File: config.mk
export PLATFORM = ihp-sg13g2
export DESIGN_NAME = adder_seq_ctrl
export DESIGN_NICKNAME = d
export VERILOG_FILES = /design/src/rtl/adder_seq_pkg.sv /design/src/rtl/adder_seq_ctrl_adder4.sv /design/src/rtl/adder_seq_ctrl.sv
export SDC_FILE = /design/constraint.sdc
export NUM_CORES = 1
export LEC_CHECK = 0
export BUFFER_PORTS_ARGS = -buffer_cell sg13g2_buf_2
export CORE_ASPECT_RATIO = 1.25
export CORE_MARGIN = 24
export CORE_UTILIZATION = 55
export DETAILED_ROUTE_END_ITERATION = 6
export PLACE_DENSITY = 0.87
export SYNTH_ARGS = -nofsm -noshare
export SYNTH_HDL_FRONTEND = slang
export SYNTH_SLANG_ARGS = --single-unit
File: constraint.sdc
create_clock -name clk -period 1.25 [get_ports clk]
set_clock_uncertainty 0.15 [all_clocks]
set_input_delay 0.0625 -clock clk [delete_from_list [all_inputs] [get_ports clk]]
set_output_delay 0.0625 -clock clk [all_outputs]
set_load 0.01 [all_outputs]
File: src/rtl/adder_seq_pkg.sv
// Shared definitions for the nibble-serial adder sequencer: state codes, nibble width,
// and the sizing helper for the nibble counter.
package adder_seq_pkg;

    localparam int NIB_W = 4;

    localparam logic [1:0] ST_IDLE = 2'd0;
    localparam logic [1:0] ST_RUN  = 2'd1;
    localparam logic [1:0] ST_DONE = 2'd2;

    typedef enum logic [1:0] {
        IDLE = ST_IDLE,
        RUN  = ST_RUN,
        DONE = ST_DONE
    } state_e;

    // Bits needed to hold 0..nibbles, i.e. ceil(log2(nibbles+1)), never less than 1.
    function automatic int nib_cnt_w(input int nibbles);
        int w;
        w = 1;
        while ((1 << w) < (nibbles + 1)) begin
            w = w + 1;
        end
        return w;
    endfunction

endpackage

File: src/rtl/adder_seq_ctrl_adder4.sv
// 4-bit ripple-carry adder with carry-in; purely combinational, no flow control.
module adder4 (
    input  logic [3:0] A,
    input  logic [3:0] B,
    input  logic       CIN,
    output logic [3:0] S,
    output logic       C4
);

    logic [4:0] c;

    always_comb begin
        c    = '0;
        S    = '0;
        c[0] = CIN;
        for (int i = 0; i < 4; i++) begin
            S[i]     = A[i] ^ B[i] ^ c[i];
            c[i + 1] = (A[i] & B[i]) | (c[i] & (A[i] ^ B[i]));
        end
        C4 = c[4];
    end

endmodule

File: src/rtl/adder_seq_ctrl.sv
// Nibble-serial W-bit adder reusing one adder4; result after NIBBLES RUN cycles, held in
// DONE until out_ready. Optional subtract via macro ADDSEQ_SUB_EN (A + ~B + 1).
module adder_seq_ctrl
    import adder_seq_pkg::*;
#(
    parameter  int NIBBLES = 4,
    localparam int W       = NIB_W * NIBBLES
) (
    input  logic         clk,
    input  logic         rst_n,
    input  logic         in_valid,
    output logic         in_ready,
    input  logic [W-1:0] op_a,
    input  logic [W-1:0] op_b,
    input  logic         op_sub,
    output logic         out_valid,
    input  logic         out_ready,
    output logic [W-1:0] sum,
    output logic         carry_out,
    output logic         busy
);

    localparam int            CW   = nib_cnt_w(NIBBLES);
    localparam logic [CW-1:0] LAST = CW'(NIBBLES - 1);

    state_e          state_q, state_d;
    logic [W-1:0]    a_sh_q, a_sh_d;
    logic [W-1:0]    b_sh_q, b_sh_d;
    logic [W-1:0]    sum_q, sum_d;
    logic            carry_q, carry_d;
    logic            carry_out_q, carry_out_d;
    logic [CW-1:0]   cnt_q, cnt_d;

    logic [NIB_W-1:0] add_a, add_b, add_s;
    logic             add_c;
    logic [W-1:0]     sum_next;

`ifdef ADDSEQ_SUB_EN
    logic sub_q, sub_d;
    assign add_b = b_sh_q[NIB_W-1:0] ^ {NIB_W{sub_q}};
`else
    logic unused_op_sub;
    assign unused_op_sub = op_sub;
    assign add_b = b_sh_q[NIB_W-1:0];
`endif

    assign add_a = a_sh_q[NIB_W-1:0];

    adder4 u_adder4 (
        .A   (add_a),
        .B   (add_b),
        .CIN (carry_q),
        .S   (add_s),
        .C4  (add_c)
    );

    // New nibble enters at the MS end so the LS nibble ends up at bit 0 after the last step.
    generate
        if (NIBBLES == 1) begin : g_one_nib
            assign sum_next = add_s;
        end else begin : g_multi_nib
            assign sum_next = {add_s, sum_q[W-1:NIB_W]};
        end
    endgenerate

    always_comb begin
        state_d     = state_q;
        a_sh_d      = a_sh_q;
        b_sh_d      = b_sh_q;
        sum_d       = sum_q;
        carry_d     = carry_q;
        carry_out_d = carry_out_q;
        cnt_d       = cnt_q;
`ifdef ADDSEQ_SUB_EN
        sub_d       = sub_q;
`endif
        case (state_q)
            IDLE: begin
                if (in_valid) begin
                    state_d = RUN;
                    a_sh_d  = op_a;
                    b_sh_d  = op_b;
                    cnt_d   = '0;
`ifdef ADDSEQ_SUB_EN
                    sub_d   = op_sub;
                    carry_d = op_sub;
`else
                    carry_d = 1'b0;
`endif
                end
            end
            RUN: begin
                sum_d   = sum_next;
                carry_d = add_c;
                a_sh_d  = a_sh_q >> NIB_W;
                b_sh_d  = b_sh_q >> NIB_W;
                cnt_d   = cnt_q + CW'(1);
                if (cnt_q == LAST) begin
                    state_d     = DONE;
                    carry_out_d = add_c;
                end
            end
            DONE: begin
                if (out_ready) begin
                    state_d = IDLE;
                end
            end
            default: state_d = IDLE;
        endcase
    end

    always_ff @(posedge clk or negedge rst_n) begin
        if (!rst_n) begin
            state_q     <= IDLE;
            a_sh_q      <= '0;
            b_sh_q      <= '0;
            sum_q       <= '0;
            carry_q     <= 1'b0;
            carry_out_q <= 1'b0;
            cnt_q       <= '0;
`ifdef ADDSEQ_SUB_EN
            sub_q       <= 1'b0;
`endif
        end else begin
            state_q     <= state_d;
            a_sh_q      <= a_sh_d;
            b_sh_q      <= b_sh_d;
            sum_q       <= sum_d;
            carry_q     <= carry_d;
            carry_out_q <= carry_out_d;
            cnt_q       <= cnt_d;
`ifdef ADDSEQ_SUB_EN
            sub_q       <= sub_d;
`endif
        end
    end

    assign in_ready  = (state_q == IDLE);
    assign out_valid = (state_q == DONE);
    assign busy      = (state_q == RUN);
    assign sum       = sum_q;
    assign carry_out = carry_out_q;

endmodule

Word-level counts from Yosys, hierarchy flattened
Cells that the tools add are included.
Storage, ports and cells
  bits in registers: 55
  input bits: 37
  output and inout bits: 20
  logic and storage cells: 51
Operators by class
  $add $sub $neg: 1
  equal/unequal tests: 6
  muxes and demuxes: 12
  bitwise operators: 20
  reduce and logical (&&, ||, !) cells: 5
Operators with widths (number)
  16-bit one-hot mux with 2 select lines: 2
  16-bit 2-to-1 mux: 2
  1-bit AND: 8
  1-bit XOR: 8
  2-bit 2-to-1 mux: 3
  2-bit one-hot mux with 3 select lines: 1
  3-bit one-hot mux with 2 select lines: 1
  2-bit by 1-bit inequality test with 1-bit output (second input constant): 2
  1-bit bitwise OR: 4
  2-bit AND reduction: 2
  3-bit by 1-bit adder with 3-bit output (second input constant): 1
  3-bit by 2-bit equality test with 1-bit output (second input constant): 1
  3-bit 2-to-1 mux: 1
  3-bit AND reduction: 1
  2-bit by 1-bit equality test with 1-bit output (second input constant): 1
  2-bit equality test (second input constant): 1
  2-bit logical NOT: 1
  2-bit inequality test (second input constant): 1
  1-bit one-hot mux with 2 select lines: 1
  2-bit nonzero test: 1
  1-bit 2-to-1 mux: 1

Depth between registers and ports, before layout
Gate-level depths: netlist (run 1).
  depth in word-level cells: 10
  mapped depth: 8
  gate-level depth less buffers: 6

Hierarchy
From an unflattened synthesis (run 1), not the netlist that was laid out.
Unflattened totals
  cell total of the unflattened synthesis: 207
  area, all modules: 4891.5 µm²
By module, submodules not included
  adder_seq_ctrl: instances 1, cells an instance 185, area an instance 4652.1 µm², seq. area each 2694.4 µm²
  adder4: instances 1, cells an instance 22, area an instance 239.5 µm², seq. area each 0.0 µm²

Worst setup path before layout (run 1)
No wires, ideal clock.
  path type: register -> register
  start point: reg state_q[1]
  end point: reg sum_q[8], in the netlist sum[8]
  setup time: 122 ps
  arrival time: 733 ps
  data required time: 978 ps
  slack: 245 ps
  cell stages (with the launch flop): 7
  buffers on the path: 3
  clock period less this slack: 1005 ps
  cells stage by stage: dfrbpq_1 inv_4 nand2_2 buf_8 buf_8 buf_4 mux2_1
Between the ends
  longest elaborated chain between the ends: 1
Ends and longest elaborated chain
  start: declaration: RTL line adder_seq_ctrl.sv:26  | state_e state_q, state_d;
  start signal: assignment: RTL line adder_seq_ctrl.sv:125  | state_q <= state_d;
  2-bit by 1-bit equality test with 1-bit output: RTL line adder_seq_ctrl.sv:77  | case (state_q)
  end signal: assignment: RTL line adder_seq_ctrl.sv:128  | sum_q <= sum_d;
  end: declaration: RTL line adder_seq_ctrl.sv:29  | logic [W-1:0] sum_q, sum_d;
Every way passes these cells.
A chain may end at the register's enable or synchronous reset.

Worst setup path in the final report (run 1)
  start point: in in_valid
  end point: reg b_sh_q[15]
Between the ends
  longest elaborated chain between the ends: 2
Ends and longest elaborated chain
  start: declaration: RTL line adder_seq_ctrl.sv:11  | input logic in_valid,
  2-bit inequality test (no line)
  2-bit AND reduction (no line)
  end signal: assignment: RTL line adder_seq_ctrl.sv:127  | b_sh_q <= b_sh_d;
  end: declaration: RTL line adder_seq_ctrl.sv:28  | logic [W-1:0] b_sh_q, b_sh_d;
Every way passes these cells.

==> results of run 1 <==
## routing by layer
layer,global-route usage [%],part of all wire (%),up-vias
Metal1,-,-,1075
Metal2,20.3,54,1060
Metal3,10.7,41,94
Metal4,0.181,5.3,0
Metal5,0,0,-
## critical path, cell delays in order
cell,delay (ns)
dlygate4sd3_1,0.34
buf_2,0.08
inv_1,0.05
nor2_2,0.06
a22oi_1,0.06
dlygate4sd3_1,0.39
o21ai_1,0.14
## logic make-up after synthesis
| group | after synthesis |
|---|---|
| flip-flops | 55 |
| XOR/XNOR | 7 |
| AND/OR/NAND/NOR | 49 |
| multiplexers | 47 |
| AO/OA/AOI/OAI | 42 |
| buffers and inverters | 28 |
## through the flow
stage	area [um2]	TNS, ns	hold WS (ns)
floorplan	4770	0	0.00951
global placement	5440	0	0.0920
detailed placement	5440	0	0.0942
CTS	6160	0	0.150
global route	6200	-0.00293	0.182
finish	6200	0	0.149
## area by class of cell
class                   instances  area [um2]  area share (%)
multi-input cells             145        1780            28.7
flip-flops and latches         55        2700            43.5
clock buffers                   9         131            2.11
inverters                      16        98.0            1.58
clock inverters                 1        5.44          0.0878
repair buffers                127        1490            24.0
## Yosys cell counts
cell | number | share of area [%]
xnor2_1 | 5 | 1.5
a21oi_2 | 1 | 0.30
a21oi_1 | 11 | 2.1
buf_8 | 5 | 2.5
nand3_1 | 2 | 0.38
nand2_1 | 15 | 2.3
inv_4 | 2 | 0.46
inv_1 | 14 | 1.6
o21ai_1 | 16 | 3.0
and2_1 | 10 | 1.9
nand3b_1 | 1 | 0.27
nand2b_1 | 5 | 0.95
a21o_1 | 1 | 0.27
nor3_1 | 1 | 0.19
a22oi_1 | 12 | 2.7
buf_2 | 2 | 0.38
or2_1 | 1 | 0.19
nand2_2 | 3 | 0.68
a221oi_1 | 1 | 0.30
xor2_1 | 2 | 0.61
mux2_1 | 47 | 18
dfrbpq_1 | 55 | 56
nor2_1 | 11 | 1.7
buf_1 | 1 | 0.15
buf_4 | 4 | 1.2
## flip-flops by register name, indices dropped and copies added (netlist names)
register	count
a_sh_q	16
state_q	2
carry_q	1
sum	16
b_sh_q	16
carry_out	1
cnt_q	3
## worst min path at each step
stage / end / cells after the start
2_1_floorplan: a_sh_q[0] / 0
3_3_place_gp: a_sh_q[12] / 3
5_1_grt: a_sh_q[10] / 2
4_1_cts: a_sh_q[9] / 2
6_report: sum[12] / 2
3_5_place_dp: b_sh_q[14] / 3
## repair_timing
item,in CTS,in global routing
gates resized for setup,0,4
endpoints found under the setup margin,0,15
setup buffers,0,4
hold buffers,36,0
endpoints found under the hold margin,35,0
## power groups by stage
stage	clock network (mW)	registers, mW	logic [mW]
floorplan	0	3.82	2.01
global placement	0	3.84	2.63
detailed placement	0	3.87	2.73
CTS	0.636	3.84	2.81
global route	0.715	3.93	3.19
finish	0.638	3.86	2.96
==> impl_metrics.tcl, run 1 <==
set metrics [dict create \
    status "finished clean" \
    finish.utilization_pct 76.0 \
    wl_metal2_mm 5.86 \
    core_area_mm2 0.00816 \
    r2r-end "b_sh_q[15]" \
    fillCellCount 299 \
    cts_tree "done" \
    wl_metal4_um 574 \
    swShare_pct 27.1 \
    drive_above_1_share_pct 26.1 \
    end_kind "flop" \
    synth-xor-area-share_pct 2.13 \
    diodes 0 \
    final_cell_mix "buf_2 (63), dfrbpq_1 (53), mux2_1 (47), dlygate4sd3_1 (36), buf_1 (17)" \
    worstHoldPathType "flop to flop" \
    clockBufferDepth 2 \
    drt-pass1-iter-count 4 \
    clk_pin_slew_ns 0.05 \
    place_hpwl_mm 6.59 \
    dp_slack_ns 0.0739 \
    stdcell_count 353 \
    clkPwrFrac_pct 8.6 \
    antenna_found_initial 0 \
    p_int_mw 5.44 \
    area_delta_synth_final_pct 30.0 \
    grt_max_degree 9 \
    p_total_mw 7.46 \
    start_util_pct 58.5 \
    initialDrtViolationCount 199 \
    layout_commonest_cell "buf_2" \
    r2r_start "state_q[1]" \
    peakVddDrop_v 0.0112 \
    p_switching_mw 2.02 \
    syn_nets 265 \
    clk_latency_ns 0.24 \
    relSlewSlack_pct 91.7 \
    synth_comb_area_leader "multiplexers" \
    syn-cell-area_mm2 0.00477 \
    fp-row-count 26 \
    grt_overflow 0 \
    yosys_warnings 1 \
    syn_inst 228 \
    synth_compound_area_share_pct 8.74 \
    die_h_um 152 \
    setup_viol 0 \
    drt_wl_total_mm 10.9 \
    drc_errors 0 \
    drv_cap 0 \
    vias_per_cell 6.31 \
    grt_pass1_wl_mm 16.7 \
    gp_congestion 0.514 \
    cts_num_sinks 55 \
    first_global_vias 2287 \
    pwr-share-seq_pct 51.7 \
    critical_path_required_ns 1.19 \
    routedWlPerCell_um 30.8 \
    synth_area_per_cell_um2 20.9 \
    ys_types 25 \
    startpoint "in_valid" \
    setup_ws_ns 0.000350 \
    ant_nets 0 \
    dieArea_mm2 0.0200 \
    synth_mux_area_share_pct 17.9 \
    dr_total_vias 2229 \
    leakage_nw 183 \
    pwr-share-comb_pct 39.7 \
    min_period_over_period_pct 100 \
    dp.cells 303 \
    powerDensity_mw_per_mm2 1200 \
    h-tree-depth 3 \
    nNetsFinal 391 \
    slew_viol_final 0 \
    rrSetupSlack_ns 0.07 \
    period_needed_ns 1.25 \
    worstPathArrival_ns 1.19 \
    critPathLaunchType "primary input" \
    synth-seq-area-share_pct 56.5 \
    path_class "primary input to flop" \
    portBuffers 55 \
    cts_buffers 9 \
    crit_path_end "b_sh_q[15]" \
    holdCritStartpoint "sum[12]" \
    cts-root-buf "buf_4" \
    top_level_ports 57 \
    grt_usage_pct 7.52 \
    wl_metal3_mm 4.45 \
    r2r_cells 4 \
    taps 0 \
    critPathMaxFanout 3 \
    ys_ff_latch 55 \
    drv_fanout 0 \
    finalHoldViolations 0 \
    worst_slew_pin_slew_ns 0.207 \
    synthSimpleGateAreaFrac_pct 8.52 \
    fp.dieW_um 131 \
    fmax_ghz 0.800 \
]
(Power assumes the default switching activity.)
==> run 2: changes to the inputs <==
==> constraint.sdc (replaced) <==
create_clock -name clk -period 1.22 [get_ports clk]
set_clock_uncertainty 0.15 [all_clocks]
set_input_delay 0.061 -clock clk [delete_from_list [all_inputs] [get_ports clk]]
set_output_delay 0.061 -clock clk [all_outputs]
set_load 0.01 [all_outputs]
==> impl_metrics.tcl, run 2 (synthesis gave the netlist of run 1 again) <==
set metrics [dict create \
    status "finished clean" \
    start_util_pct 58.5 \
    rrSetupSlack_ns 0.06 \
    top_level_ports 57 \
    area_delta_synth_final_pct 27.2 \
    holdWs_ns 0.0582 \
    clockBufferDepth 2 \
    drt_wl_total_mm 10.3 \
    final_cell_mix "buf_2 (67), dfrbpq_1 (53), mux2_1 (47), dlygate4sd3_1 (35)" \
    drc_errors 0 \
    powerDensity_mw_per_mm2 1220 \
    grt_overflow 0 \
    antenna_found_initial 0 \
    die_h_um 152 \
    dieArea_mm2 0.0200 \
    top_layer "Metal4" \
    clkPwrFrac_pct 8.8 \
    critPathLaunchType "flop" \
    ant_nets 0 \
    first_global_vias 2241 \
    setup_viol 0 \
    initialDrtViolationCount 142 \
    p_int_mw 5.39 \
    fp-row-count 26 \
    cts-root-buf "buf_4" \
    drv_cap 0 \
    swShare_pct 27.1 \
    min_period_over_period_pct 95.5 \
    fmax_ghz 0.859 \
    cts_tree "done" \
    grt_usage_pct 7.20 \
    taps 0 \
    diodes 0 \
    pwr-share-comb_pct 37.9 \
    finalHoldViolations 0 \
    portBuffers 55 \
    period_needed_ns 1.16 \
    p_total_mw 7.40 \
    end_kind "flop" \
    clk_pin_slew_ns 0.06 \
    pwr-share-seq_pct 53.4 \
    wl_metal2_mm 5.67 \
    final_area_mm2 0.00607 \
    routedWlPerCell_um 29.8 \
    grt_pass1_wl_mm 16.0 \
    placed_area_mm2 0.00535 \
    critPathMaxFanout 6 \
    cts_num_sinks 55 \
    place_hpwl_mm 6.48 \
    critical_path_required_ns 1.18 \
    vias_per_cell 6.05 \
    dr_total_vias 2099 \
    drt-pass1-iter-count 4 \
    layout_commonest_cell "buf_2" \
    drive_above_1_share_pct 25.4 \
    cts_setup_buffers 0 \
    leakage_nw 186 \
    wl_metal4_um 556 \
    peakVddDrop_v 0.0125 \
    worst_slew_pin_slew_ns 0.238 \
    nNetsFinal 385 \
    fp.dieW_um 131 \
    h-tree-depth 3 \
    wl_metal3_mm 4.11 \
    path_class "flop to flop" \
    cts_buffers 9 \
    relSlewSlack_pct 90.5 \
    worstHoldPathType "primary input to flop" \
    grt_max_degree 9 \
    clk_latency_ns 0.24 \
    gp_congestion 0.523 \
    slew_viol_final 0 \
    fin_tns_setup_ns 0 \
    rsz0062_at_grt "yes" \
    core_area_mm2 0.00816 \
    drv_fanout 0 \
    p_switching_mw 2.01 \
    worstPathArrival_ns 1.13 \
]
## run 2: cell types whose count changed in the layout (fill, tap and decap cells not counted)
cell / change
dlygate4sd3_1: -1
buf_1: -1
buf_8: -3
buf_4: -5
buf_2: +4
## run 2: path summary, 6_finish.rpt
| path | startpoint | endpoint | depth (start not counted) |
|---|---|---|---|
| worst max-delay path | state_q[1] | b_sh_q[6] | 5 |
| worst min-delay path | in_valid | b_sh_q[14] | 4 |
| worst max register to register | state_q[1] | b_sh_q[6] | 5 |
| worst min register to register | b_sh_q[8] | b_sh_q[8] | 2 |
| max in group asynchronous | rst_n | a_sh_q[13] | 4 |
| min in group asynchronous | rst_n | a_sh_q[5] | 2 |
## run 2: what timing repair did
action / CTS / global route
gates resized for setup: 0 / 8
setup endpoints to repair: 0 / 33
hold endpoints to repair: 35 / 0
hold buffers: 35 / 0
## run 2: area by class of cell
class / count / area, um2
repair buffers: 121 / 1360
fillers: 316 / 2090
clock inverters: 1 / 5.44
clock buffers: 9 / 131
inverters: 16 / 98.0
flip-flops and latches: 55 / 2700
multi-input cells: 145 / 1780
## run 2: metrics by stage
stage                     instances  setup WS (ns)  util [%]
after detailed placement        302         0.0697      65.5
after floorplan                 228          0.215         -
after CTS                       347         0.0496      74.2
after global routing            347       -0.00308      74.4
after global placement          302         0.0935      65.5
final                           347         0.0553      74.4
## run 2: power groups by stage
stage	logic [mW]	clock network (mW)	registers, mW
after detailed placement	2.61	0	3.96
after floorplan	2.06	0	3.92
after CTS	2.70	0.652	3.92
after global routing	3.04	0.723	4.01
final	2.80	0.649	3.95
after global placement	2.50	0	3.93
## run 2: worst max-delay path, cell delays in order (launching register included)
cell	delay [ns]
dfrbpq_2	0.23
inv_4	0.04
nand2_2	0.09
buf_1	0.20
mux2_1	0.21
mux2_1	0.12
## run 2: routing by layer
| layer | up-vias | GRT usage (%) |
|---|---|---|
| Metal2 | 961 | 19.0 |
| Metal4 | 0 | 0.881 |
| Metal1 | 1062 | - |
| Metal5 | - | 0 |
| Metal3 | 76 | 10.1 |
